$ cat config.mk
export PLATFORM = asap7
export DESIGN_NAME = stream_packetizer
export DESIGN_NICKNAME = d
export VERILOG_FILES = /design/src/rtl/stream_packetizer_pkg.sv /design/src/rtl/stream_pkt_idle_timer.sv /design/src/rtl/stream_packetizer.sv
export SDC_FILE = /design/constraint.sdc
export NUM_CORES = 1
export LEC_CHECK = 0
export ABC_AREA = 1
export BUFFER_PORTS_ARGS = -buffer_cell BUFx2_ASAP7_75t_R
export CAP_MARGIN = 30
export CORE_MARGIN = 1
export CORE_UTILIZATION = 58
export CORNER = BC
export CTS_BUF_LIST = BUFx8_ASAP7_75t_R
export CTS_CLUSTER_DIAMETER = 40
export CTS_CLUSTER_SIZE = 12
export DETAILED_ROUTE_END_ITERATION = 8
export HOLD_SLACK_MARGIN = 12.0
export PLACE_DENSITY = 0.79
export REMOVE_ABC_BUFFERS = 1
export SLEW_MARGIN = 20
export SYNTH_ARGS = -nofsm -noshare
export SYNTH_HDL_FRONTEND = slang
export SYNTH_SLANG_ARGS = --single-unit
$ cat constraint.sdc
# times in ps, capacitances in fF
create_clock -name clk -period 220 [get_ports clk]
set_clock_uncertainty 15 [all_clocks]
set_input_delay 44 -clock clk [delete_from_list [all_inputs] [get_ports clk]]
set_output_delay 44 -clock clk [all_outputs]
set_load 10 [all_outputs]
$ cat src/rtl/stream_packetizer_pkg.sv
// stream_packetizer_pkg: FSM states, header layout and default magic for the packetizer.
package stream_packetizer_pkg;
  typedef enum logic [1:0] {COLLECT, HEADER, PAYLOAD, TRAILER} pkt_state_t;
  localparam int HDR_MAGIC_LSB = 16;
  localparam int HDR_SEQ_LSB = 8;
  localparam int HDR_COUNT_LSB = 0;
  localparam logic [15:0] HDR_MAGIC_DEFAULT = 16'hA5C3;
  function automatic logic [31:0] pkt_header(input logic [15:0] magic, input logic [7:0] seq, input logic [7:0] cnt);
    return (32'(magic) << HDR_MAGIC_LSB) | (32'(seq) << HDR_SEQ_LSB) | (32'(cnt) << HDR_COUNT_LSB);
  endfunction
endpackage

$ cat src/rtl/stream_pkt_idle_timer.sv
// stream_pkt_idle_timer: saturating idle counter, expired while it sits at TIMEOUT-1.
module stream_pkt_idle_timer #(
  parameter int TIMEOUT = 1024
) (
  input  logic clk,
  input  logic rst,
  input  logic clr,
  input  logic en,
  output logic expired
);
  localparam int TW = $clog2(TIMEOUT);
  logic [TW-1:0] t;
  assign expired = t == TW'(TIMEOUT - 1);
  always_ff @(posedge clk or posedge rst)
    if (rst) t <= '0;
    else t <= clr ? '0 : (en && !expired) ? t + 1'b1 : t;
endmodule

$ cat src/rtl/stream_packetizer.sv
// stream_packetizer: buffers input words and emits header, payload, XOR trailer packets.
module stream_packetizer
  import stream_packetizer_pkg::*;
#(
  parameter int INT_DATA_WIDTH = 32,
  parameter int INT_PAYLOAD_WORDS = 8,
  parameter int INT_TIMEOUT_CYCLES = 1024,
  parameter logic [15:0] INT_HEADER_MAGIC = HDR_MAGIC_DEFAULT
) (
  input  logic                      clk,
  input  logic                      rst,
  input  logic [INT_DATA_WIDTH-1:0] i_data,
  input  logic                      i_valid,
  output logic                      o_ready,
  output logic [INT_DATA_WIDTH-1:0] o_data,
  output logic                      o_valid,
  input  logic                      i_dready,
  output logic                      o_last,
  output logic [7:0]                o_seq
);
  localparam int DW = INT_DATA_WIDTH;
  localparam int CW = $clog2(INT_PAYLOAD_WORDS + 1);
  localparam int IW = INT_PAYLOAD_WORDS > 1 ? $clog2(INT_PAYLOAD_WORDS) : 1;
  pkt_state_t state;
  logic [CW-1:0] cnt, idx, cnt_nxt, idx_nxt;
  logic [7:0] seq;
  logic [DW-1:0] csum, csum_nxt, hdr;
  logic [DW-1:0] buffer [INT_PAYLOAD_WORDS];
  logic acc, expired, flush;
  assign o_seq = seq;
  assign acc = i_valid && o_ready;
  assign cnt_nxt = cnt + CW'(acc);
  assign idx_nxt = idx + 1'b1;
  assign csum_nxt = csum ^ o_data;
  assign hdr = DW'(pkt_header(INT_HEADER_MAGIC, seq, 8'(cnt_nxt)));
  // An accept always counts as activity, so it only flushes when it fills the buffer.
  assign flush = state == COLLECT && (acc ? cnt_nxt == CW'(INT_PAYLOAD_WORDS) : cnt != '0 && expired);
  stream_pkt_idle_timer #(.TIMEOUT(INT_TIMEOUT_CYCLES)) u_timer (
    .clk(clk),
    .rst(rst),
    .clr(state != COLLECT || acc),
    .en(cnt != '0),
    .expired(expired)
  );
  always_ff @(posedge clk)
    if (acc) buffer[cnt[IW-1:0]] <= i_data;
  always_ff @(posedge clk or posedge rst)
    if (rst) begin
      state <= COLLECT;
      cnt <= '0;
      idx <= '0;
      seq <= '0;
      csum <= '0;
      o_data <= '0;
      o_valid <= 1'b0;
      o_last <= 1'b0;
      o_ready <= 1'b0;
    end else begin
      case (state)
        COLLECT: begin
          cnt <= cnt_nxt;
          o_ready <= !flush;
          if (flush) begin
            state <= HEADER;
            o_valid <= 1'b1;
            o_data <= hdr;
            csum <= hdr;
          end
        end
        HEADER: if (i_dready) begin
          state <= PAYLOAD;
          idx <= '0;
          o_data <= buffer[0];
        end
        PAYLOAD: if (i_dready) begin
          csum <= csum_nxt;
          idx <= idx_nxt;
          o_data <= idx_nxt == cnt ? csum_nxt : buffer[idx_nxt[IW-1:0]];
          o_last <= idx_nxt == cnt;
          if (idx_nxt == cnt) state <= TRAILER;
        end
        TRAILER: if (i_dready) begin
          state <= COLLECT;
          o_valid <= 1'b0;
          o_last <= 1'b0;
          o_ready <= 1'b1;
          cnt <= '0;
          seq <= seq + 1'b1;
        end
        default: state <= COLLECT;
      endcase
    end
endmodule

## Word-level counts from Yosys, hierarchy flattened

Memories as Yosys holds them, arrays and structs flattened.
Index checks and enable logic that the tools add are counted.

- Memory bits (writable): 256
- Register bits after elaboration: 95
- Input bits: 36
- Memories: 1

Memories:

| name | depth | width | rd ports | clocked after memory_dff | wr ports | RTL line | RTL |
|---|---|---|---|---|---|---|---|
| buffer | 8 | 32 | 2 | 0 | 1 | stream_packetizer.sv:28 | `logic [DW-1:0] buffer [INT_PAYLOAD_WORDS];` |

- Bitwise operators: 2
- Reductions and logical operators: 24
- Equal/unequal tests: 11
- $add $sub $neg: 4
- Mux-type cells: 29

Operators with widths:

| operator | count |
|---|---|
| 2-to-1 mux 32 bit | 5 |
| one-hot mux 32 bit (3 select lines) | 1 |
| one-hot mux 32 bit (2 select lines) | 1 |
| OR 32 x 4 -> 32 bit | 1 |
| bitwise XOR 32 bit | 1 |
| 2-to-1 mux 10 bit | 2 |
| one-hot mux 4 bit (2 select lines) | 2 |
| AND reduction 3 bit | 4 |
| nonzero test 2 bit | 6 |
| adder 10 x 1 -> 10 bit (second input constant) | 1 |
| equality test 10 bit (second input constant) | 1 |
| 2-to-1 mux 2 bit | 5 |
| != test 2 bit (second input constant) | 5 |
| adder 8 x 1 -> 8 bit (second input constant) | 1 |
| 2-to-1 mux 4 bit | 2 |
| one-hot mux 2 bit (4 select lines) | 1 |
| 2-to-1 mux 1 bit | 7 |
| one-hot mux 1 bit (2 select lines) | 3 |
| AND reduction 5 bit | 1 |
| adder 4 x 1 -> 4 bit | 1 |
| adder 4 x 1 -> 4 bit (second input constant) | 1 |
| equality test 2 bit (second input constant) | 2 |
| equality test 4 bit | 1 |
| equality test 4 bit (second input constant) | 1 |
| other kinds (9) | 14 |

## Logic depth before layout (Yosys ltp)

Gate-level depths: netlist of run 1.

- Depth after elaboration: 7
- Gate-level depth with buffers: 12
- Mapped depth without buffers: 10

## By module

A second synthesis of run 1 with hierarchy kept.

- Cells, all modules: 2098
- Area total of the unflattened synthesis: 275.504 um^2

By module, submodules not included:

| module | instances | area each (um^2) | cells each | seq. area each (um^2) |
|---|---|---|---|---|
| stream_packetizer | 1 | 265.006 | 2015 | 106.871 |
| stream_pkt_idle_timer | 1 | 10.498 | 83 | 3.791 |

## Least setup slack after synthesis of run 1

Ideal clock, no wire load.

- Path type: register to register
- Start: reg o_ready
- End: reg csum[18]
- Cell stages (with the launch flop): 12
- Clock period less this slack: 266.7 ps
- Data required time: 189.9 ps
- Path buffers: 3
- Data arrival time: 236.5 ps
- Setup slack: -46.7 ps
- Cells stage by stage: DFFASRHQNx1 > INVx1 > AO21x1 > BUFx3 > NOR2x1 > NAND2x1 > OAI21x1 > BUFx6f > NOR2x2 > BUFx3 > NOR2x1 > AOI21x1

- Word-level cells in the longest chain between the ends: 7

Ends and longest elaborated chain:

| item | RTL line | RTL |
|---|---|---|
| start: declaration | stream_packetizer.sv:14 | `output logic o_ready,` |
| start signal: assignment | stream_packetizer.sv:62 | `o_ready <= !flush;` |
| logical AND 1 bit (*) | stream_packetizer.sv:31 | `assign acc = i_valid && o_ready;` |
| adder 4 x 1 -> 4 bit | stream_packetizer.sv:32 | `assign cnt_nxt = cnt + CW'(acc);` |
| equality test 4 bit | stream_packetizer.sv:37 | `assign flush = state == COLLECT && (acc ? cnt_nxt == CW'(INT_PAYLOAD_WORDS) : cnt != '0 && expired);` |
| 2-to-1 mux 1 bit (*) | stream_packetizer.sv:37 |  |
| logical AND 1 bit (*) | stream_packetizer.sv:37 |  |
| != test 2 bit (no source line) (*) | n/a |  |
| AND reduction 3 bit (no source line) (*) | n/a |  |
| end signal: assignment | stream_packetizer.sv:67 | `csum <= hdr;` |
| end signal: assignment | stream_packetizer.sv:76 | `csum <= csum_nxt;` |
| end: declaration | stream_packetizer.sv:27 | `logic [DW-1:0] csum, csum_nxt, hdr;` |

Every way passes the cells marked *; elsewhere a longest branch is shown, timed or not.
A chain may end at the register's enable or synchronous reset.

## Worst setup path after layout of run 1

- Start: reg idx[0]
- End: reg o_data[15]

- Word-level cells in the longest chain between the ends: 5
- Elaborated cells on any way between the ends: 6
- Those cells by class: add/sub: 1; eq/ne: 1; mux: 3; memory: 1

Ends and longest elaborated chain:

| item | RTL line | RTL |
|---|---|---|
| start: declaration | stream_packetizer.sv:25 | `logic [CW-1:0] cnt, idx, cnt_nxt, idx_nxt;` |
| start signal: assignment | stream_packetizer.sv:77 | `idx <= idx_nxt;` |
| adder 4 x 1 -> 4 bit (*) | stream_packetizer.sv:33 | `assign idx_nxt = idx + 1'b1;` |
| memory read (8 x 32 bit) or equality test 4 bit (tied branches) | n/a |  |
| 2-to-1 mux 32 bit (*) | stream_packetizer.sv:78 | `o_data <= idx_nxt == cnt ? csum_nxt : buffer[idx_nxt[IW-1:0]];` |
| 2-to-1 mux 32 bit (*) | stream_packetizer.sv:75 | `PAYLOAD: if (i_dready) begin` |
| one-hot mux 32 bit (3 select lines) (*) | stream_packetizer.sv:59 | `case (state)` |
| end signal: assignment | stream_packetizer.sv:66 | `o_data <= hdr;` |
| end signal: assignment | stream_packetizer.sv:73 | `o_data <= buffer[0];` |
| end signal: assignment | stream_packetizer.sv:78 |  |
| end: declaration | stream_packetizer.sv:15 | `output logic [INT_DATA_WIDTH-1:0] o_data,` |

Every way passes the cells marked *; elsewhere a longest branch is shown, timed or not. The select of a mux whose other input is x is not followed.

==> results of run 1 <==
-- stage by stage --
step / total power (uW) / setup WS [ps] / setup TNS [ps] / utilization (%)
floorplan: 12700 / -367 / -52551 / -
global placement: 14100 / -19.4 / -1398 / 64.6
detailed placement: 14200 / -20.3 / -1453 / 64.6
CTS: 16200 / -15.9 / -766 / 69.7
global route: 17000 / -28.1 / -2210 / 71.7
finish: 16500 / -22.6 / -1441 / 71.7
-- path summary, 6_finish.rpt --
check                      startpoint  slack, ps  cells past startpoint      endpoint
setup / recovery               idx[0]        -23                     11    o_data[15]
hold / removal              i_data[0]         16                      4  buffer[2][0]
setup reg to reg               idx[0]        -23                     11    o_data[15]
hold reg to reg               csum[1]         26                      1       csum[1]
max in group asynchronous         rst        137                      6      csum[22]
min in group asynchronous         rst         25                      6      state[1]
-- per-layer routing --
layer	track usage (%)	share of wire, %	vias to the layer above
M1	-	-	7524
M2	33.7	34	11200
M3	27.9	49	1476
M4	2.06	14	133
M5	2.95	2.5	2
M6	0	0.076	0
M7	0	0	-
-- what timing repair did --
item,in CTS,in global routing
endpoints found under the hold margin,308,0
pin swaps,22,42
gates resized for setup,115,125
setup buffers,43,30
gates cloned,9,12
hold buffers,108,0
endpoints found under the setup margin,104,218
-- state kept, by name, indices dropped and copies added (netlist names) --
name,cells
o_last,1
o_ready,1
buffer,256
idx,4
u_timer.t,10
o_valid,1
cnt,4
o_data,32
csum,32
o_seq,8
state,2
-- synthesized netlist by cell type --
library cell,count,share of area (%)
AND2x2,11,0.36
AND3x1,35,1.1
AND4x1,2,0.075
AO21x1,93,3.0
AO22x1,7,0.34
AO32x1,8,0.34
AOI21x1,158,6.8
AOI221x1,1,0.075
AOI22x1,74,4.0
BUFx2,111,3.0
BUFx3,13,0.42
BUFx4f,2,0.086
BUFx6f,5,0.27
DFFASRHQNx1,95,13
DFFHQNx1,256,28
INVx1,185,3.0
INVx2,4,0.086
NAND2x1,287,9.3
NAND2x2,5,0.27
NAND3x1,6,0.36
NOR2x1,280,9.0
NOR2x2,4,0.22
NOR3x1,36,2.1
OA21x2,205,7.7
OAI21x1,123,5.3
OAI22x1,11,0.59
OR4x1,5,0.19
TIEHIx1,1,0.016
XNOR2x2,1,0.059
XOR2x2,17,1.0
-- cells by family (layout without fill, tap and decap cells) --
logic type | count (synthesis) | after routing | synth area share (%)
compound gates | 680 | 680 | 28.2
simple gates | 671 | 671 | 23.0
flops | 351 | 351 | 40.9
buf+inv | 320 | 703 | 6.84
xor+xnor | 18 | 18 | 1.07
other cells | 1 | 95 | 0.0162
-- worst max-delay path, stage by stage, from the launching register on --
cell and delay (ps):
DFFASRHQNx1 50, BUFx3 18, NOR2x2 13, NAND2x2 18, BUFx6f 17, NAND3x1 7, NAND2x1 12, NOR2x1 15
AOI21x1 18, BUFx3 23, OAI21x1 9, AOI21x1 10
-- final cells by class --
cell class | count | area [sq um]
Clock buffer | 35 | 6.12
Clock inverter | 18 | 1.12
Fill cell | 2242 | 130
Inverter | 189 | 8.68
Multi-Input combinational cell | 1369 | 146
Sequential cell | 351 | 111
Tap cell | 158 | 4.61
Tie cell | 95 | 4.16
Timing Repair Buffer | 461 | 48.4
-- power breakdown --
group          switching [uW]  total, uW  internal (uW)
logic                    5670       9870           4190
registers                 849       5100           4250
clock network             838       1580            744
==> impl_metrics.yaml, run 1 <==
outcome:
  status: "finished, violations left"
  failed_checks: "setup timing"
synth:
  ys_warn_count: 1
  syn_inst: 2041
  ys_seq_elements: 351
  netlist_area_sq_um: 271
  synth_cell_type_count: 30
  seq_area_frac_synth_pct: 40.9
  avgSynthCellArea_sq_um: 0.133
power:
  p_leak_uw: 0.213
  powerDensity_nw_per_um2: 50300
  ir_drop_uv: 23400
sta:
  setup-violations-final: 119
  rsz0062_at_grt: "true"
  fmax_mhz: 4120
  post-route-period-util_pct: 110
  maxSlewViolCount: 0
  timing.final.ws_setup_ps: -22.6
  finalHoldViolCount: 0
  period_needed_ps: 243
  holdWs_ps: 16.1
  worst_pin_slew_ps: 65.7
  slew_headroom_pct: 79.5
job:
  maxCapViolCount: 0
setup_path:
  crit_required_ps: 253
  end_kind: "flip-flop"
  critical_path_class: "flip-flop to flip-flop"
  start_kind: "flip-flop"
  arrival_ps: 276
  worstPathMaxFanout: 4
die:
  initial_utilization_pct: 58.9
  dieWidth_microns: 23.6
  dieHeight_microns: 23.6
  std_cell_rows: 79
  coreArea_sq_um: 460
  die-area_sq_um: 557
  pin_count: 79
cts:
  htree_levels: 2
  clk_latency_ps: 63
  path_clk_slew_ps: 14
  clk_path_buf_depth: 3
  clkSinkCount: 351
  numCtsBuffers: 35
  cts_root_buffer: "BUFx8"
  cts_tree: "done"
finish:
  layout_commonest_cell: "NOR2x1"
  drive_gt1_share_pct: 32.8
  layout_common_cells: "NOR2x1, DFFHQNx1, NAND2x1, OA21x2, BUFx3"
  design_area_sq_um: 329
  final_cells: 2676
  n_antenna_cell: 0
  area_delta_synth_final_pct: 21.6
  fin_nets: 2538
routing:
  drc_errors: 0
  drt-m2-wl_mm: 2.25
  via_per_inst: 7.59
  ant_nets: 0
  drt-total-wl_mm: 6.54
  num_vias: 20300
  drt_iter0_markers: 399
  firstDrtPassIters: 4
  wl_m4_microns: 919
  routed-wl-m3_mm: 3.20
  wl_per_cell_microns: 2.44
global_routing:
  grt_pass1_wl_mm: 9.81
  grt_pass1_vias: 18200
  grt_use_total_pct: 13.6
  grt_start_max_net_pins: 31
  grt-ovfl-total: 0
placed_design:
  post-place-cells: 2432
  placed_cell_area_sq_um: 297
  dpl.hpwl_mm: 4.25
  place_congestion: 0.596
  port_buffers: 78
hold_path:
  hp-class: "input pin to flip-flop"
(Power assumes the default switching activity.)
==> run 2: changes to the inputs <==
Settings changed: CORE_UTILIZATION 58 to 61.
Clock period 220 ps to 240 ps, I/O delays scaled along.
==> run 2 against run 1 <==
The flow still finishes with violations (setup timing). Die area decreased by 4.5%. Sequential power decreased by 8.2%. Via count decreased by 4.3%. Sequential share of layout area increased by 2.0 points. Register-to-register slack improved by 20 ps. Total power decreased by 12%. Critical path type unchanged. Critical endpoint is now o_data[4]. Highest routed layer is now M5.
==> impl_metrics.yaml, run 2 (synthesis results as in run 1) <==
placed_design:
  dpl.hpwl_mm: 4.13
  place_ws_ps: -9.61
  place_congestion: 0.594
  post-place-cells: 2390
  port_buffers: 78
finish:
  layout_common_cells: "NAND2x1, NOR2x1, DFFHQNx1, OA21x2, INVx1"
  drive_gt1_share_pct: 27.2
  multi_input_area_sq_um: 142
  largest_reg_flops: 256
  n_fill_cell: 2210
  seq_area_sq_um: 111
  final_cells: 2572
  layout_commonest_cell: "NAND2x1"
  n_antenna_cell: 0
  area_delta_synth_final_pct: 14.8
  fin_nets: 2433
hold_path:
  hp-class: "input pin to flip-flop"
outcome:
  failed_checks: "setup timing"
  status: "finished, violations left"
die:
  dieWidth_microns: 23.1
  die-area_sq_um: 532
  initial_utilization_pct: 62.0
  std_cell_rows: 77
  coreArea_sq_um: 437
  pin_count: 79
  dieHeight_microns: 23.1
routing:
  highest_layer: "M5"
  num_vias: 19400
  wl_m4_microns: 728
  wl_per_cell_microns: 2.28
  via_per_inst: 7.55
  firstDrtPassIters: 3
  drt-total-wl_mm: 5.87
  drc_errors: 0
  ant_nets: 0
  drt_iter0_markers: 305
  drt-m2-wl_mm: 2.13
  routed-wl-m3_mm: 2.89
sta:
  finalHoldViolCount: 0
  rsz0062_at_grt: "true"
  setup-violations-final: 12
  period_needed_ps: 243
  slew_headroom_pct: 81.6
  worst_pin_slew_ps: 58.9
  maxSlewViolCount: 0
  post-route-period-util_pct: 101
  timing.final.ws_setup_ps: -3.00
  fmax_mhz: 4120
cts:
  path_clk_slew_ps: 14
  htree_levels: 2
  clkSinkCount: 351
  numCtsBuffers: 35
  clk_path_buf_depth: 3
  clk_latency_ps: 64
  cts_root_buffer: "BUFx8"
  cts_tree: "done"
setup_path:
  crit_required_ps: 273
  path_buf_inv: 3
  end_kind: "flip-flop"
  slowest_delay_ps: 55
  critical_path_class: "flip-flop to flip-flop"
  arrival_ps: 276
  start_kind: "flip-flop"
  critical-path-top-delay-family: "simple AND/OR/NAND/NOR gates"
  crit_top_cell: "NOR2x1"
  cp_slowest_cell: "DFFASRHQNx1"
  crit_chain: "BUFx3 -> INVx1 -> NOR2x1 -> NOR2x1 -> NOR2x2 -> BUFx6f -> NOR3x1 -> AOI21x1"
  worstPathMaxFanout: 15
global_routing:
  grt_pass1_wl_mm: 9.21
  grt-ovfl-total: 0
  grt_use_total_pct: 13.3
  grt_pass1_vias: 17600
  grt_start_max_net_pins: 27
power:
  powerDensity_nw_per_um2: 46600
  p_leak_uw: 0.184
  power_uw: 14500
  ir_drop_uv: 16800
job:
  maxCapViolCount: 0
==> run 2: worst paths after layout <==
check / start / to / slack [ps] / depth (start not counted)
worst max-delay path: state[1] / o_data[4] / -3 / 8
worst min register to register: csum[0] / csum[0] / 26 / 1
max in group asynchronous: rst / u_timer.t[5] / 158 / 6
min in group asynchronous: rst / o_data[15] / 23 / 6
worst max register to register: state[1] / o_data[4] / -3 / 8
worst min-delay path: i_data[13] / buffer[3][13] / 15 / 4
==> run 2: stage by stage <==
step / hold slack [ps] / area, sq um / TNS, ps / utilization, %
final: 14.5 / 311 / -15.0 / 71.2
after global routing: 12.9 / 311 / -103 / 71.2
after CTS: 12.4 / 308 / 0 / 70.6
after detailed placement: 25.6 / 293 / -152 / 67.0
after global placement: 25.3 / 293 / -84.5 / 67.0
after floorplan: 24.1 / 265 / -44686 / -
==> run 2: final cells by class <==
type | instances | share of cell area (%)
clock buffer | 37 | 2.08
clock inverter | 21 | 0.394
inverter | 189 | 2.72
multi-input combinational | 1369 | 45.8
sequential | 351 | 35.6
tap | 154 | 1.45
tie | 95 | 1.34
timing repair buffer | 356 | 10.6
==> run 2: power by group <==
group,switching (uW),internal (uW),total (uW)
combinational,4910,3400,8310
clock,769,720,1490
sequential,781,3900,4680
==> run 2: routing by layer <==
layer	vias to the layer above	GRT usage [%]
M6	0	0
M4	137	2.33
M5	0	2.42
M2	10700	33.1
M3	1261	27.2
M7	-	0
M1	7319	-
==> run 2: repair_timing <==
| action | in CTS | in global routing |
|---|---|---|
| resized for setup | 3 | 25 |
| endpoints found under the hold margin | 278 | 0 |
| endpoints found under the setup margin | 36 | 57 |
| setup buffers | 2 | 18 |
| hold buffers | 105 | 0 |
| pin swaps | 1 | 11 |
==> run 2: tightest hold or removal path: cells and delay by family <==
family | cells | cell delay, ps
buffers and inverters | 3 | 40
AO/OA/AOI/OAI | 1 | 17
==> run 3: changes to the inputs <==
Settings changed: BUFFER_PORTS_ARGS -buffer_cell BUFx2_ASAP7_75t_R to unset, DONT_BUFFER_PORTS set to 1, PLACE_DENSITY 0.79 to 0.77.
==> run 3 against run 2 <==
The flow still finishes with violations (setup timing). Sequential share of layout area fell by 0.20 points. Wire length rose by 3.9%. Global-route usage rose by 0.26 points. Core utilization rose by 0.40 points. Worst hold slack improved by 1.5 ps. Critical path depth rose by 2. Critical endpoint is now o_data[28].
==> impl_metrics.yaml, run 3 (synthesis results as in run 1) <==
finish:
  n_fill_cell: 2263
  largest_reg_flops: 256
  layout_common_cells: "NOR2x1, NAND2x1, DFFHQNx1, OA21x2, INVx1"
  design_area_sq_um: 312
  fin_nets: 2433
  fin_util_pct: 71.6
  layout_commonest_cell: "NOR2x1"
  drive_gt1_share_pct: 27.7
  n_antenna_cell: 0
  final_cells: 2573
  area_delta_synth_final_pct: 15.4
cts:
  cts_root_buffer: "BUFx8"
  clk_path_buf_depth: 3
  cts_tree: "done"
  numCtsBuffers: 35
  htree_levels: 2
  path_clk_slew_ps: 14
  clkSinkCount: 351
  clk_latency_ps: 64
placed_design:
  dpl.hpwl_mm: 4.09
  post-place-cells: 2303
  port_buffers: 0
  place_congestion: 0.575
  placed_cell_area_sq_um: 286
global_routing:
  grt_pass1_vias: 17500
  grt_pass1_wl_mm: 9.32
  grt_start_max_net_pins: 37
  grt_use_total_pct: 13.6
  grt-ovfl-total: 0
die:
  die-area_sq_um: 532
  dieHeight_microns: 23.1
  coreArea_sq_um: 437
  pin_count: 79
  std_cell_rows: 77
  dieWidth_microns: 23.1
  initial_utilization_pct: 62.0
routing:
  drt-total-wl_mm: 6.10
  wl_per_cell_microns: 2.37
  via_per_inst: 7.55
  drt-m2-wl_mm: 2.17
  num_vias: 19400
  firstDrtPassIters: 3
  drt_iter0_markers: 411
  drc_errors: 0
  routed-wl-m3_mm: 2.99
  wl_m4_microns: 798
  ant_nets: 0
power:
  powerDensity_nw_per_um2: 46800
  ir_drop_uv: 17200
  p_leak_uw: 0.187
setup_path:
  r2r_end: "o_data[28]"
  worstPathMaxFanout: 8
  reg2reg_from: "idx[0]"
  arrival_ps: 277
  crit_required_ps: 274
  ff2ff_path_depth: 10
  start_kind: "flip-flop"
  crit_end: "o_data[28]"
  critical_path_class: "flip-flop to flip-flop"
  end_kind: "flip-flop"
  worstSetupStartpoint: "idx[0]"
  reg2reg_slack_ps: -3
hold_path:
  holdPathStages: 4
  hp-class: "input pin to flip-flop"
sta:
  finalHoldViolCount: 0
  timing.final.ws_setup_ps: -2.87
  worst_pin_slew_ps: 92.9
  post-route-period-util_pct: 101
  slew_headroom_pct: 71.0
  fmax_mhz: 4120
  period_needed_ps: 243
  rsz0062_at_grt: "true"
  maxSlewViolCount: 0
  setup-violations-final: 15
outcome:
  status: "finished, violations left"
  failed_checks: "setup timing"
job:
  maxCapViolCount: 0
-- run 3: cell count changes in the layout (fill, tap and decap cells not counted), moves of 2 or more --
cell / delta
BUFx6f: +4
BUFx2: -4
INVx1: -2
BUFx12f: +2
BUFx4f: -2
INVx2: +3
NAND2x1: -8
BUFx3: -2
NAND2x2: +8
-- run 3: power by group --
| group | switching [uW] | internal (uW) |
|---|---|---|
| clock | 777 | 706 |
| combinational | 4980 | 3470 |
| sequential | 784 | 3900 |
| total | 6550 | 8070 |
-- run 3: worst min-delay path by stage --
stage / start / to / slack (ps)
global route: i_data[6] / buffer[2][6] / 12
finish: i_data[6] / buffer[2][6] / 16
CTS: i_data[11] / buffer[2][11] / 12
floorplan: csum[0] / csum[0] / 24
global placement: csum[1] / csum[1] / 26
detailed placement: csum[1] / csum[1] / 26
-- run 3: timing repair --
| action | CTS | global route |
|---|---|---|
| hold buffers | 176 | 2 |
| setup buffers | 7 | 20 |
| pin swaps | 3 | 51 |
| endpoints found under the hold margin | 370 | 5 |
| gates cloned | 0 | 6 |
| resized for setup | 7 | 38 |
| setup endpoints to repair | 24 | 79 |
-- run 3: cell type report --
class	instances	area [sq um]	share of cell area, %
Timing Repair Buffer	356	34.2	10.9
Multi-Input combinational cell	1369	143	45.7
Clock inverter	23	1.39	0.443
Tie cell	95	4.16	1.33
Tap cell	154	4.49	1.44
Sequential cell	351	111	35.4
Inverter	189	8.49	2.72
Clock buffer	36	6.30	2.02
-- run 3: routing by layer --
metal	vias to the layer above	GRT usage (%)	share of wire (%)
M1	7319	-	-
M2	10800	33.1	36
M3	1214	27.5	49
M4	133	3.23	13
M5	0	2.59	2.4
M6	0	0	0
M7	-	0	0
-- run 3: through the flow --
step | power (uW) | hold slack (ps) | TNS [ps] | worst slack [ps]
after floorplan | 11700 | 24.1 | -44686 | -347
after global placement | 12600 | 26.2 | 0 | 1.57
after detailed placement | 12700 | 25.7 | -1.19 | -0.710
after CTS | 14400 | 12.0 | 0 | 0.0874
after global routing | 15100 | 12.0 | -224 | -7.70
final | 14600 | 16.0 | -18.0 | -2.87
-- run 3: worst max-delay path: stages, from the launching register on --
cell	delay [ps]
DFFASRHQNx1	46
BUFx6f	21
BUFx6f	14
XNOR2x2	25
NOR2x1	10
OAI21x1	10
NOR2x1	14
AOI21x1	24
BUFx6f	22
OAI21x1	10
AOI21x1	9
